`src/rtl/nibble_serial_sub.sv`:
```
// rtl/nibble_serial_sub.sv - nibble-serial A - B - BIN subtractor, one 4-bit digit per clock.
// Optional two's-complement overflow output enabled by defining SUB_OVF_EN.
module nibble_serial_sub #(
  parameter int NIBBLES = 4
) (
  input  logic                 clk,
  input  logic                 rst_n,
  input  logic                 start,
  input  logic [4*NIBBLES-1:0] a,
  input  logic [4*NIBBLES-1:0] b,
  input  logic                 bin,
  output logic                 busy,
  output logic                 done,
  output logic [4*NIBBLES-1:0] diff,
  output logic                 bout,
  output logic                 zero
`ifdef SUB_OVF_EN
  , output logic               ovf
`endif
);

  localparam int W  = 4 * NIBBLES;
  localparam int IW = (NIBBLES > 1) ? $clog2(NIBBLES) : 1;
  localparam logic [IW-1:0] LAST = IW'(NIBBLES - 1);

  typedef enum logic [1:0] {IDLE, RUN, DONE} state_t;

  state_t        state_q, state_d;
  logic [W-1:0]  a_q, a_d, b_q, b_d, diff_q, diff_d;
  logic [IW-1:0] index_q, index_d;
  logic          carry_q, carry_d;
  logic          busy_q, busy_d, done_q, done_d, bout_q, bout_d, zero_q, zero_d;
  logic [3:0]    a_nib, b_nib;
  logic [4:0]    sum;
`ifdef SUB_OVF_EN
  logic          ovf_q, ovf_d;
`endif

  // Subtraction as A + ~B + carry, where the carry starts as ~bin.
  always_comb begin
    a_nib = a_q[4*index_q +: 4];
    b_nib = b_q[4*index_q +: 4];
    sum   = {1'b0, a_nib} + {1'b0, ~b_nib} + {4'b0000, carry_q};
  end

  always_comb begin
    state_d = state_q;
    a_d     = a_q;
    b_d     = b_q;
    diff_d  = diff_q;
    index_d = index_q;
    carry_d = carry_q;
    busy_d  = busy_q;
    done_d  = 1'b0;
    bout_d  = bout_q;
    zero_d  = zero_q;
`ifdef SUB_OVF_EN
    ovf_d   = ovf_q;
`endif
    case (state_q)
      IDLE: begin
        if (start) begin
          a_d     = a;
          b_d     = b;
          carry_d = ~bin;
          index_d = '0;
          diff_d  = '0;
          bout_d  = 1'b0;
          zero_d  = 1'b0;
`ifdef SUB_OVF_EN
          ovf_d   = 1'b0;
`endif
          busy_d  = 1'b1;
          state_d = RUN;
        end
      end
      RUN: begin
        diff_d[4*index_q +: 4] = sum[3:0];
        carry_d = sum[4];
        index_d = index_q + 1'b1;
        if (index_q == LAST) begin
          busy_d  = 1'b0;
          state_d = DONE;
        end
      end
      DONE: begin
        done_d  = 1'b1;
        bout_d  = ~carry_q;
        zero_d  = (diff_q == '0);
`ifdef SUB_OVF_EN
        ovf_d   = (a_q[W-1] != b_q[W-1]) && (diff_q[W-1] != a_q[W-1]);
`endif
        state_d = IDLE;
      end
      default: state_d = IDLE;
    endcase
  end

  always_ff @(posedge clk or negedge rst_n) begin
    if (!rst_n) begin
      state_q <= IDLE;
      a_q     <= '0;
      b_q     <= '0;
      diff_q  <= '0;
      index_q <= '0;
      carry_q <= 1'b0;
      busy_q  <= 1'b0;
      done_q  <= 1'b0;
      bout_q  <= 1'b0;
      zero_q  <= 1'b0;
`ifdef SUB_OVF_EN
      ovf_q   <= 1'b0;
`endif
    end else begin
      state_q <= state_d;
      a_q     <= a_d;
      b_q     <= b_d;
      diff_q  <= diff_d;
      index_q <= index_d;
      carry_q <= carry_d;
      busy_q  <= busy_d;
      done_q  <= done_d;
      bout_q  <= bout_d;
      zero_q  <= zero_d;
`ifdef SUB_OVF_EN
      ovf_q   <= ovf_d;
`endif
    end
  end

  assign busy = busy_q;
  assign done = done_q;
  assign diff = diff_q;
  assign bout = bout_q;
  assign zero = zero_q;
`ifdef SUB_OVF_EN
  assign ovf  = ovf_q;
`endif

endmodule

```
`config.mk`:
```
export PLATFORM = ihp-sg13g2
export DESIGN_NAME = nibble_serial_sub
export DESIGN_NICKNAME = d
export VERILOG_FILES = /design/src/rtl/nibble_serial_sub.sv
export SDC_FILE = /design/constraint.sdc
export NUM_CORES = 1
export LEC_CHECK = 0
export ABC_AREA = 1
export BUFFER_PORTS_ARGS = -buffer_cell sg13g2_buf_1
export CORE_MARGIN = 25
export CORE_UTILIZATION = 30
export DETAILED_ROUTE_END_ITERATION = 16
export GPL_ROUTABILITY_DRIVEN = 1
export PLACE_DENSITY = 0.58
export SETUP_SLACK_MARGIN = 0.02
export SLEW_MARGIN = 20
export SYNTH_ARGS = -nofsm -noshare
export SYNTH_HDL_FRONTEND = slang
export SYNTH_SLANG_ARGS = --single-unit
```
`constraint.sdc`:
```
create_clock -name clk -period 1.5 [get_ports clk]
set_clock_uncertainty 0.1 [all_clocks]
set_input_delay 0.15 -clock clk [delete_from_list [all_inputs] [get_ports clk]]
set_output_delay 0.15 -clock clk [all_outputs]
set_load 0.05 [all_outputs]
```
`ihp-sg13g2_excerpts/config.mk`:
```
# Some lines of ihp-sg13g2/config.mk
# A value set with ?= is a default, which the design's own settings replace.
export DONT_USE_CELLS += \
sg13g2_lgcp_1 \
sg13g2_sighold \
sg13g2_slgcp_1 \
sg13g2_dfrbp_2
export IO_PLACER_V ?= Metal2
export IO_PLACER_H ?= Metal3
export MIN_ROUTING_LAYER    ?= Metal2
export MAX_ROUTING_LAYER    ?= Metal5
```
`ihp-sg13g2_excerpts/tech.lef`:
```
# Some lines of ihp-sg13g2/lef/sg13g2_tech.lef
LAYER Metal2
  TYPE ROUTING ;
  DIRECTION VERTICAL ;
  PITCH 0.48 ;
  WIDTH 0.20 ;
END Metal2
LAYER Metal3
  TYPE ROUTING ;
  DIRECTION HORIZONTAL ;
  PITCH 0.42 ;
  WIDTH 0.20 ;
END Metal3
LAYER Metal4
  TYPE ROUTING ;
  DIRECTION VERTICAL ;
  PITCH 0.48 ;
  WIDTH 0.20 ;
END Metal4
LAYER Metal5
  TYPE ROUTING ;
  DIRECTION HORIZONTAL ;
  PITCH 0.42 ;
  WIDTH 0.20 ;
END Metal5
# Some lines of ihp-sg13g2/lef/sg13g2_stdcell.lef
SITE CoreSite
  CLASS CORE ;
  SIZE 0.48 BY 3.78 ;
END CoreSite
```
`ihp-sg13g2_excerpts/setRC.tcl`:
```
# Some lines of ihp-sg13g2/setRC.tcl
# kohm/um and pF/um, for estimates until the routed wires are extracted.
set_layer_rc -layer Metal2 -resistance 2.53519E-03 -capacitance 1.69121E-04
set_layer_rc -layer Metal3 -resistance 1.54329E-03 -capacitance 1.82832E-04
set_layer_rc -layer Metal4 -resistance 6.31424E-04 -capacitance 1.66454E-04
set_layer_rc -layer Metal5 -resistance 6.84051E-04 -capacitance 8.57431E-05
set_wire_rc -signal -resistance 2.07259E-03 -capacitance 1.73072E-04
set_wire_rc -clock -resistance 2.48603E-03 -capacitance 1.44812E-04
```
`ihp-sg13g2_excerpts/cells.lib`:
```
/* An excerpt, not the whole library; the values are those that the flow read. Cells: for some kinds
   of gate, the type with the most total area after synthesis of run 1. It also covers part of the
   worst setup path after synthesis of run 1. Delay tables are given for some arcs of that path, cut
   to the rows and columns near its slews and loads. Of an arc's conditions, only those that set its
   delay on the path are kept. Other cells, attributes and tables are omitted. */
/* ihp-sg13g2/lib/sg13g2_stdcell_typ_1p20V_25C.lib */
library (sg13g2_stdcell_typ_1p20V_25C) {
  delay_model : table_lookup;
  capacitive_load_unit (1,pf);
  leakage_power_unit : "1pW";
  time_unit : "1ns";
  voltage_unit : "1V";
  input_threshold_pct_fall : 50;
  input_threshold_pct_rise : 50;
  nom_temperature : 25;
  nom_voltage : 1.2;
  output_threshold_pct_fall : 50;
  output_threshold_pct_rise : 50;
  slew_lower_threshold_pct_fall : 20;
  slew_lower_threshold_pct_rise : 20;
  slew_upper_threshold_pct_fall : 80;
  slew_upper_threshold_pct_rise : 80;
  operating_conditions (sg13g2_stdcell_typ_1p20V_25C) {
    process : 1;
    temperature : 25;
    voltage : 1.2;
  }
  lu_table_template (TIMING_DELAY_7x7ds1) {
    variable_1 : input_net_transition;
    variable_2 : total_output_net_capacitance;
  }
  cell (sg13g2_a22oi_1) {
    area : 10.8486;
    pin (Y) {
      direction : "output";
      function : "!((A1*A2)+(B1*B2))";
      timing () {
        related_pin : "A1";
        timing_sense : negative_unate;
        timing_type : combinational;
        when : "(A2 * B1)";
        cell_fall (TIMING_DELAY_7x7ds1) {
          index_1 ("0.0186, 0.0966");
          index_2 ("0.001, 0.0234");
          values ( \
            "0.0444888, 0.13967", \
            "0.0760862, 0.181709" \
          );
        }
      }
    }
    pin (A1) {
      direction : "input";
      capacitance : 0.00310361;
    }
    pin (A2) {
      direction : "input";
      capacitance : 0.00309569;
    }
    pin (B1) {
      direction : "input";
      capacitance : 0.00303787;
    }
    pin (B2) {
      direction : "input";
      capacitance : 0.00301539;
    }
  }
  cell (sg13g2_dfrbpq_1) {
    area : 48.9888;
    cell_leakage_power : 510.516;
    pin (Q) {
      direction : "output";
      function : "IQ";
      timing () {
        related_pin : "CLK";
        timing_sense : non_unate;
        timing_type : rising_edge;
        cell_rise (TIMING_DELAY_7x7ds1) {
          index_1 ("0.0186, 0.0966");
          index_2 ("0.001, 0.0234");
          values ( \
            "0.156312, 0.221556", \
            "0.193883, 0.259702" \
          );
        }
      }
    }
    pin (CLK) {
      direction : "input";
      capacitance : 0.00276968;
    }
    pin (D) {
      direction : "input";
      capacitance : 0.00141962;
    }
    pin (RESET_B) {
      direction : "input";
      capacitance : 0.00508666;
    }
    ff (IQ,IQN) {
      clear : "RESET_B'";
      clocked_on : "CLK";
      next_state : "D";
    }
  }
  cell (sg13g2_inv_4) {
    area : 10.8864;
    pin (Y) {
      direction : "output";
      function : "!(A)";
      timing () {
        related_pin : "A";
        timing_sense : negative_unate;
        timing_type : combinational;
        cell_fall (TIMING_DELAY_7x7ds1) {
          index_1 ("0.0186, 0.0966");
          index_2 ("0.001, 0.0936, 0.156");
          values ( \
            "0.0162646, 0.0721143, 0.106943", \
            "0.0319803, 0.117677, 0.155566" \
          );
        }
      }
    }
    pin (A) {
      direction : "input";
      capacitance : 0.0112211;
    }
  }
  cell (sg13g2_mux2_1) {
    area : 18.144;
    cell_leakage_power : 246.339;
    pin (X) {
      direction : "output";
      function : "(!S*A0)+(S*A1)";
    }
    pin (A0) {
      direction : "input";
      capacitance : 0.00278055;
    }
    pin (A1) {
      direction : "input";
      capacitance : 0.00288461;
    }
    pin (S) {
      direction : "input";
      capacitance : 0.00505031;
    }
  }
  cell (sg13g2_nand2_1) {
    area : 7.2576;
    cell_leakage_power : 81.2456;
    pin (Y) {
      direction : "output";
      function : "!(A*B)";
    }
    pin (A) {
      direction : "input";
      capacitance : 0.00288593;
    }
    pin (B) {
      direction : "input";
      capacitance : 0.00297812;
    }
  }
  cell (sg13g2_nand2_2) {
    area : 10.8864;
    pin (Y) {
      direction : "output";
      function : "!(A*B)";
      timing () {
        related_pin : "A";
        timing_sense : negative_unate;
        timing_type : combinational;
        cell_rise (TIMING_DELAY_7x7ds1) {
          index_1 ("0.0186, 0.0966");
          index_2 ("0.001, 0.0468");
          values ( \
            "0.0204448, 0.0866931", \
            "0.0389719, 0.129352" \
          );
        }
      }
    }
    pin (A) {
      direction : "input";
      capacitance : 0.00559162;
    }
    pin (B) {
      direction : "input";
      capacitance : 0.00571313;
    }
  }
  cell (sg13g2_nor2_2) {
    area : 10.8864;
    pin (Y) {
      direction : "output";
      function : "!(A+B)";
      timing () {
        related_pin : "B";
        timing_sense : negative_unate;
        timing_type : combinational;
        cell_rise (TIMING_DELAY_7x7ds1) {
          index_1 ("0.0186, 0.0966, 0.174");
          index_2 ("0.001, 0.0234");
          values ( \
            "0.0310609, 0.0993172", \
            "0.0515849, 0.133242", \
            "0.062146, 0.161613" \
          );
        }
      }
    }
    pin (A) {
      direction : "input";
      capacitance : 0.00580332;
    }
    pin (B) {
      direction : "input";
      capacitance : 0.00560432;
    }
  }
  cell (sg13g2_o21ai_1) {
    area : 9.072;
    cell_leakage_power : 126.64;
    pin (Y) {
      direction : "output";
      function : "!((A1+A2)*B1)";
    }
    pin (A1) {
      direction : "input";
      capacitance : 0.00337155;
    }
    pin (A2) {
      direction : "input";
      capacitance : 0.0033406;
    }
    pin (B1) {
      direction : "input";
      capacitance : 0.00320963;
    }
  }
  cell (sg13g2_xnor2_1) {
    area : 14.5152;
    pin (Y) {
      direction : "output";
      function : "!(A^B)";
      timing () {
        related_pin : "A";
        timing_sense : non_unate;
        timing_type : combinational;
        cell_rise (TIMING_DELAY_7x7ds1) {
          index_1 ("0.0186, 0.0966, 0.174");
          index_2 ("0.001, 0.0234, 0.039");
          values ( \
            "0.0543961, 0.186415, 0.276347", \
            "0.0819378, 0.218583, 0.308879", \
            "0.0990472, 0.246367, 0.337443" \
          );
        }
      }
    }
    pin (A) {
      direction : "input";
      capacitance : 0.00562179;
    }
    pin (B) {
      direction : "input";
      capacitance : 0.00508831;
    }
  }
}
```
Use of the excerpt's cells after synthesis of run 1
Instances and area
  dfrbpq_1: number 57, total area 2792.4 µm²
  mux2_1: number 30, total area 544.3 µm²
  nand2_1: number 44, total area 319.3 µm²
  o21ai_1: number 19, total area 172.4 µm²
  nand2_2: number 9, total area 98.0 µm²
  a22oi_1: number 9, total area 97.6 µm²
  xnor2_1: number 5, total area 72.6 µm²
  nor2_2: number 5, total area 54.4 µm²
  inv_4: number 2, total area 21.8 µm²
  types not in the excerpt (16): number 66, total area 580.6 µm²
  all cells: number 246, total area 4753.4 µm²

Slew, load and delay along the worst setup path after synthesis of run 1
Ideal clock, no wire load.
Start of the path
  path type: reg-to-reg
  launch clock arrival: 0.0000 ns
Arcs
  dfrbpq_1: pins CLK->Q, edge in and out rise->rise, input slew 0.0000 ns, fanout 1, output load 0.0173 pF, cell delay 0.1948 ns, arrival at the output 0.1948 ns
  buf_16: pins A->X, edge in and out rise->rise, input slew 0.0798 ns, fanout 8, output load 0.0407 pF, cell delay 0.0935 ns, arrival at the output 0.2883 ns
  inv_4: pins A->Y, edge in and out rise->fall, input slew 0.0268 ns, fanout 5, output load 0.0173 pF, cell delay 0.0283 ns, arrival at the output 0.3166 ns
  nor2_2: pins B->Y, edge in and out fall->rise, input slew 0.0208 ns, fanout 6, output load 0.0183 pF, cell delay 0.0847 ns, arrival at the output 0.4014 ns
  a22oi_1: pins A1->Y, edge in and out rise->fall, input slew 0.0930 ns, fanout 1, output load 0.0055 pF, cell delay 0.0958 ns, arrival at the output 0.4971 ns
  nand2_2: pins A->Y, edge in and out fall->rise, input slew 0.0694 ns, fanout 2, output load 0.0088 pF, cell delay 0.0465 ns, arrival at the output 0.5436 ns
  xnor2_1: pins A->Y, edge in and out rise->rise, input slew 0.0414 ns, fanout 2, output load 0.0089 pF, cell delay 0.1095 ns, arrival at the output 0.6531 ns
  nand2_1: pins B->Y, edge in and out rise->fall, input slew 0.1079 ns, fanout 1, output load 0.0055 pF, cell delay 0.0834 ns, arrival at the output 0.7365 ns
  nand2_2: pins A->Y, edge in and out fall->rise, input slew 0.0603 ns, fanout 2, output load 0.0108 pF, cell delay 0.0473 ns, arrival at the output 0.7838 ns
  nand2_2: pins A->Y, edge in and out rise->fall, input slew 0.0405 ns, fanout 2, output load 0.0083 pF, cell delay 0.0507 ns, arrival at the output 0.8345 ns
  nand2_2: pins A->Y, edge in and out fall->rise, input slew 0.0492 ns, fanout 1, output load 0.0057 pF, cell delay 0.0354 ns, arrival at the output 0.8700 ns
  nand2_2: pins A->Y, edge in and out rise->fall, input slew 0.0339 ns, fanout 5, output load 0.0142 pF, cell delay 0.0621 ns, arrival at the output 0.9321 ns
  nand2_1: pins A->Y, edge in and out fall->rise, input slew 0.0561 ns, fanout 1, output load 0.0029 pF, cell delay 0.0392 ns, arrival at the output 0.9713 ns
  nand2_1: pins A->Y, edge in and out rise->fall, input slew 0.0302 ns, fanout 1, output load 0.0028 pF, cell delay 0.0415 ns, arrival at the output 1.0128 ns
  nand2_1: pins A->Y, edge in and out fall->rise, input slew 0.0329 ns, fanout 1, output load 0.0014 pF, cell delay 0.0278 ns, arrival at the output 1.0406 ns
End of the path
  data arrival time: 1.0406 ns
  required time: 1.2835 ns
  setup slack: 0.2429 ns

==> flow_summary.yaml, run 1 <==
outcome:
  status: "complete, but fails checks"
  violations: "fanout limit"
yosys:
  synth.distinct_cells: 25
  synthCells: 246
  syn_avg_cell_area_um2: 19.3
  ys.warnings.count: 1
  yosysSeqAreaShare_pct: 58.7
  syn_nets: 282
  synth_top_area_share_pct: 58.7
  yosysTopAreaCell: "dfrbpq_1"
  synthTopCellsByArea: "dfrbpq_1 59%, mux2_1 11%, nand2_1 6.7%"
  ys_seq_elements: 57
  synth_area_um2: 4750
timing:
  finalSetupViolations: 0
  fmax_mhz: 706
  slew_violations: 0
  grt_setup_unrepaired: "yes"
  finalCriticalPeriod_ps: 1420
  finalHoldViolations: 0
  finalCritPeriodShare_pct: 94.4
  drv_fanout: 1
  relSlewSlack_pct: 90.6
  worst_pin_slew_ps: 236
  hold_slack_ps: 43.7
routing:
  drt_wl_total_um: 9820
  routed.top_layer: "Metal4"
  metal4_length_um: 55
  ant_nets: 0
  metal2_length_um: 5010
  post-route-drc-count: 0
  wl_metal3_um: 4750
  first_pass_iters: 4
  drt_iter0_markers: 57
  wire_per_inst_um: 24.9
  vias_per_cell: 5.36
  via_count: 2118
worst_hold_path:
  hold_class: "in -> async"
power_and_ir_drop:
  p_per_area_nw_per_um2: 1150
  ir_worst_vdd_uv: 30200
  p_leak_uw: 0.586
clock_network:
  htree_levels: 4
  tritoncts: "built"
  insertion_delay_ps: 330
  clockBufferDepth: 2
  cts_buffers: 17
  cts.clk_slew.worst_paths_ps: 30
  numClockSinks: 57
  cts-root-buf: "buf_4"
critical_path:
  start_kind: "flop"
  cpMostUsedCell: "nand2_2"
  r2r-start: "index_q[1]"
  critPathMaxFanout: 7
  rrSetupSlack_ps: 80
  required_ps: 1610
  worst_r2r_path_depth: 14
  cpMaxStageDelayCell: "dfrbpq_2"
  arrival_ps: 1530
  end_kind: "flop"
  reg2reg_to: "diff[11]"
  slowest_delay_ps: 210
  crit_path_cell_trace: "buf_8 -> nand2_2 -> nor2b_1 -> nor2_1 -> nand2_2 -> nor2_2 -> o21ai_1 -> nand2_1 -> nand2_2 -> nand2_2 -> nand3_1 -> buf_4 -> nand3_1 -> nand2_1"
  critPathKind: "reg -> reg"
floorplan:
  die_area_um2: 30900
  initial_core_util_pct: 31.4
  die_x_um: 176
  nWellTaps: 0
  core_um2: 15200
  io_pins: 56
  rows: 32
  die_h_um: 176
grt:
  grt_max_degree: 17
  antenna_found_initial: 0
  grt_pass1_wl_um: 15100
  track_usage_pct: 4.45
  grt-ovfl-total: 0
  grt_pass1_vias: 2317
layout:
  diodes: 0
  syn_to_final_growth_pct: 35.0
  n_fill_cell: 931
  mostFrequentLayoutCells: "89 x buf_1, 55 x dfrbpq_1, 41 x nand2_1, 34 x dlygate4sd3_1, 30 x mux2_1"
  stdcell_count: 395
  fin_nets: 426
  fin_util_pct: 42.3
  layout_commonest_cell: "buf_1"
  layout-drive-gt1-share_pct: 12.2
placement:
  place.gp.congestion: 0.503
  io_buffers: 55
  dp_hpwl_um: 7530
  placed_cells: 322
flow_run:
  maxCapViolCount: 0
-- registers in the layout, summed over array words and instances (netlist names) --
register,flops
b_q,16
state_q,2
carry_q,1
done,1
a_q,16
zero,1
index_q,2
diff,16
busy,1
bout,1
-- logic make-up after synthesis --
group,synth area share (%)
buffers and inverters,4.39
and+or+nand+nor,17.1
DFF,58.7
xor gates and xnor gates,1.83
muxes,11.5
AOI/OAI and AO/OA,6.52
-- synthesized netlist by cell type --
cell type,number
inv_4,2
mux2_1,30
nand2_1,44
nor2_2,5
nand3_1,11
a21oi_1,3
buf_8,1
inv_2,1
nand2b_1,3
nor2_1,13
buf_16,1
nand4_1,1
inv_1,15
dfrbpq_1,57
nor4_1,4
a22oi_1,9
and2_1,2
xor2_1,1
nor2b_1,3
a21o_1,1
nand2_2,9
nor3_1,2
xnor2_1,5
buf_1,4
o21ai_1,19
-- critical path: cells and delay by family (launching register included) --
family                 cells  cell delay [ps]
flip-flops                 1              210
buffers and inverters      2              190
AND/OR/NAND/NOR           11              660
AO/OA/AOI/OAI              1              130
-- per-stage QoR --
stage                     power [uW]  TNS [ps]  setup slack [ps]  area (um^2)
final                           7370         0              83.9         6420
after global routing            7830     -78.8             -29.1         6420
after CTS                       7250         0              23.5         6270
after detailed placement        5920         0              4.74         5280
after global placement          5890         0              64.6         5280
after floorplan                 5210         0               243         4750
-- where the power goes --
part	switching (uW)	total (uW)	internal, uW
Sequential	292	3330	3030
Combinational	1600	2790	1190
Clock	447	1260	815
Total	2340	7370	5040
-- repair_timing --
item,4_1_cts,5_1_grt
hold endpoints to repair,34,0
hold buffers,34,0
endpoints found under the setup margin,3,9
gates resized for setup,1,7
setup buffers,0,15
pin swaps,0,15
-- worst max path at each step --
stage	slack, ps	depth (start not counted)	from	to
5_1_grt	-30	14	index_q[1]	diff[3]
6_report	80	14	index_q[1]	diff[11]
3_5_place_dp	5	10	index_q[0]	diff[3]
2_1_floorplan	240	14	index_q[0]	carry_q
4_1_cts	20	12	index_q[1]	diff[3]
3_3_place_gp	60	10	index_q[0]	diff[3]
-- per-layer routing --
layer | global-route usage, % | up-vias
Metal3 | 7.88 | 12
Metal5 | 0 | -
Metal1 | - | 1171
Metal2 | 10.1 | 935
Metal4 | 0 | 0
-- area by class of cell --
cell class | instances | area [um^2] | area share (%)
sequential | 57 | 2800 | 43.6
clock buffer | 17 | 392 | 6.11
multi-input combinational | 165 | 1770 | 27.5
clock inverter | 7 | 38.1 | 0.594
timing repair buffer | 131 | 1310 | 20.5
inverter | 18 | 111 | 1.72
Power figures use the tool's default switching activity.
==> run 2: changes to the inputs <==
Settings changed: ABC_AREA 1 to not set.
==> run 2 against run 1 <==
Net effect:
- the flow still finishes with violations (fanout limit)
- global-route usage is 0.28 points lower
- final cell count is 14% lower
- combinational power hardly changed
- non-clock buffer count is 12 lower
- clock-buffer cell count stayed put
- die area is 1.4% higher
- hold slack worse by 26 ps
- wire length is 6.0% lower
- critical path type unchanged
==> flow_summary.yaml, run 2 <==
outcome:
  status: "complete, but fails checks"
  violations: "fanout limit"
power_and_ir_drop:
  p_per_area_nw_per_um2: 1170
  p_seq_share_pct: 45.2
  p_leak_uw: 0.634
  switchingPower_uw: 2200
  comb_power_share_pct: 37.6
  switching_share_pct: 29.7
  ir_worst_vdd_uv: 11400
  power.total_uw: 7400
  pwr-share-clk_pct: 17.2
  internal-power_uw: 5200
floorplan:
  nWellTaps: 0
  die_x_um: 177
  initial_core_util_pct: 30.8
  core_um2: 15700
  die_h_um: 177
  rows: 33
  io_pins: 56
  die_area_um2: 31400
grt:
  track_usage_pct: 4.17
  grt_pass1_vias: 2174
  antenna_found_initial: 0
  grt_max_degree: 17
  grt_pass1_wl_um: 14400
  grt-ovfl-total: 0
layout:
  layout-drive-gt1-share_pct: 8.80
  multi_input_area_um2: 1810
  n_fill_cell: 964
  mostFrequentLayoutCells: "77 x buf_1, 55 x dfrbpq_1, 34 x mux2_1, 32 x dlygate4sd3_1, 24 x o21ai_1"
  fin_nets: 372
  diodes: 0
  layout_commonest_cell: "buf_1"
  register_area_um2: 2800
  stdcell_count: 341
  syn_to_final_growth_pct: 30.0
timing:
  worst_pin_slew_ps: 241
  finalSetupViolations: 0
  hold_slack_ps: 18.2
  slew_violations: 0
  finalHoldViolations: 0
  relSlewSlack_pct: 90.4
  finalCriticalPeriod_ps: 1440
  finalCritPeriodShare_pct: 96.2
  grt_setup_unrepaired: "yes"
  tns_ps: 0
  drv_fanout: 1
  fmax_mhz: 693
critical_path:
  slowest_delay_ps: 250
  cpMaxStageDelayCell: "mux4_1"
  cpMostUsedCell: "o21ai_1"
  arrival_ps: 1540
  start_kind: "flop"
  required_ps: 1590
  critPathKind: "reg -> reg"
  crit_path_cell_trace: "buf_8 -> mux4_1 -> nand2b_1 -> a221oi_1 -> o21ai_1 -> xnor2_1 -> o21ai_1"
  critPathMaxFanout: 5
  end_kind: "flop"
routing:
  drt_wl_total_um: 9230
  drt_iter0_markers: 66
  ant_nets: 0
  first_pass_iters: 4
  vias_per_cell: 5.82
  wire_per_inst_um: 27.1
  via_count: 1986
  post-route-drc-count: 0
yosys:
  synthCells: 212
  synth_top_area_share_pct: 57.6
  synth.distinct_cells: 27
  syn_avg_cell_area_um2: 22.9
  ys_seq_elements: 57
  yosysTopAreaCell: "dfrbpq_1"
  synthTopCellsByArea: "dfrbpq_1 58%, mux2_1 13%, mux4_1 6.3%"
  synth_flop_cell: "dfrbpq_1"
  synthTopCellsByCount: "57 x dfrbpq_1, 34 x mux2_1, 24 x o21ai_1, 20 x nand3_1, 10 x buf_1"
  synth_area_um2: 4850
  yosysSeqAreaShare_pct: 57.6
  syn_nets: 248
  synth.most_common_cell: "dfrbpq_1"
  ys.warnings.count: 1
flow_run:
  maxCapViolCount: 0
clock_network:
  numClockSinks: 57
  insertion_delay_ps: 330
  htree_levels: 4
  cts-root-buf: "buf_4"
  cts_buffers: 17
  clockBufferDepth: 2
  cts.clk_slew.worst_paths_ps: 30
  tritoncts: "built"
placement:
  placed_cells: 281
  io_buffers: 55
  place.gp.congestion: 0.525
  dp_hpwl_um: 7330
worst_hold_path:
  hold_class: "in -> reg"
-- run 2: metal layers --
layer	wire length, um	vias up	track usage [%]	share of wire [%]
Metal3	4380	22	7.23	47
Metal1	-	1066	-	-
Metal5	8	-	0	0.087
Metal4	130	4	0	1.4
Metal2	4710	894	9.68	51
-- run 2: final cells by class --
| type | count | share of cell area, % |
|---|---|---|
| clock inverter | 7 | 0.605 |
| sequential | 57 | 44.4 |
| timing repair buffer | 119 | 19.4 |
| clock buffer | 17 | 6.22 |
| inverter | 7 | 0.605 |
| multi-input combinational | 134 | 28.8 |
-- run 2: worst paths after layout --
check	slack, ps	cells past startpoint	from	end
worst max register to register	60	7	index_q[1]	diff[11]
worst min register to register	180	2	zero	zero
worst min-delay path	20	4	bin	carry_q
min in group asynchronous	60	1	rst_n	diff[12]
max in group asynchronous	850	3	rst_n	a_q[0]
worst max-delay path	60	7	index_q[1]	diff[11]
-- run 2: cell families after synthesis --
family          Yosys count  share of synthesized area [%]
buf+inv                  21                           4.94
mux                      42                           19.0
flops                    57                           57.6
compound gates           31                           6.14
simple gates             55                           10.5
xor+xnor                  6                           1.80
-- run 2: what timing repair did --
item / in CTS / in global routing
hold buffers: 32 / 0
setup endpoints to repair: 6 / 9
hold endpoints to repair: 32 / 0
pin swaps: 2 / 8
setup buffers: 2 / 2
resized for setup: 0 / 4
-- run 2: worst max-delay path, delay by kind of cell, from the launching register on --
family	cells	cell delay (ps)
buffers and inverters	1	80
AOI/OAI and AO/OA	3	390
xor gates and xnor gates	1	180
muxes	1	250
and+or+nand+nor	1	110
DFF	1	190
-- run 2: metrics by stage --
| step | setup WS [ps] | util [%] | instance area, um^2 |
|---|---|---|---|
| 6_report | 56.7 | 40.0 | 6300 |
| 5_1_grt | -41.1 | 40.0 | 6300 |
| 4_1_cts | 29.0 | 39.9 | 6280 |
| 3_5_place_dp | -9.39 | 33.7 | 5310 |
| 3_3_place_gp | 54.9 | 33.7 | 5310 |
| 2_1_floorplan | 139 | - | 4850 |
-- run 2: power by group through the flow --
stage / clock [uW] / combinational [uW] / sequential (uW)
global placement: 0 / 2650 / 3370
detailed placement: 0 / 2690 / 3370
CTS: 1300 / 2780 / 3350
floorplan: 0 / 1910 / 3550
global route: 1370 / 3070 / 3410
finish: 1270 / 2780 / 3340
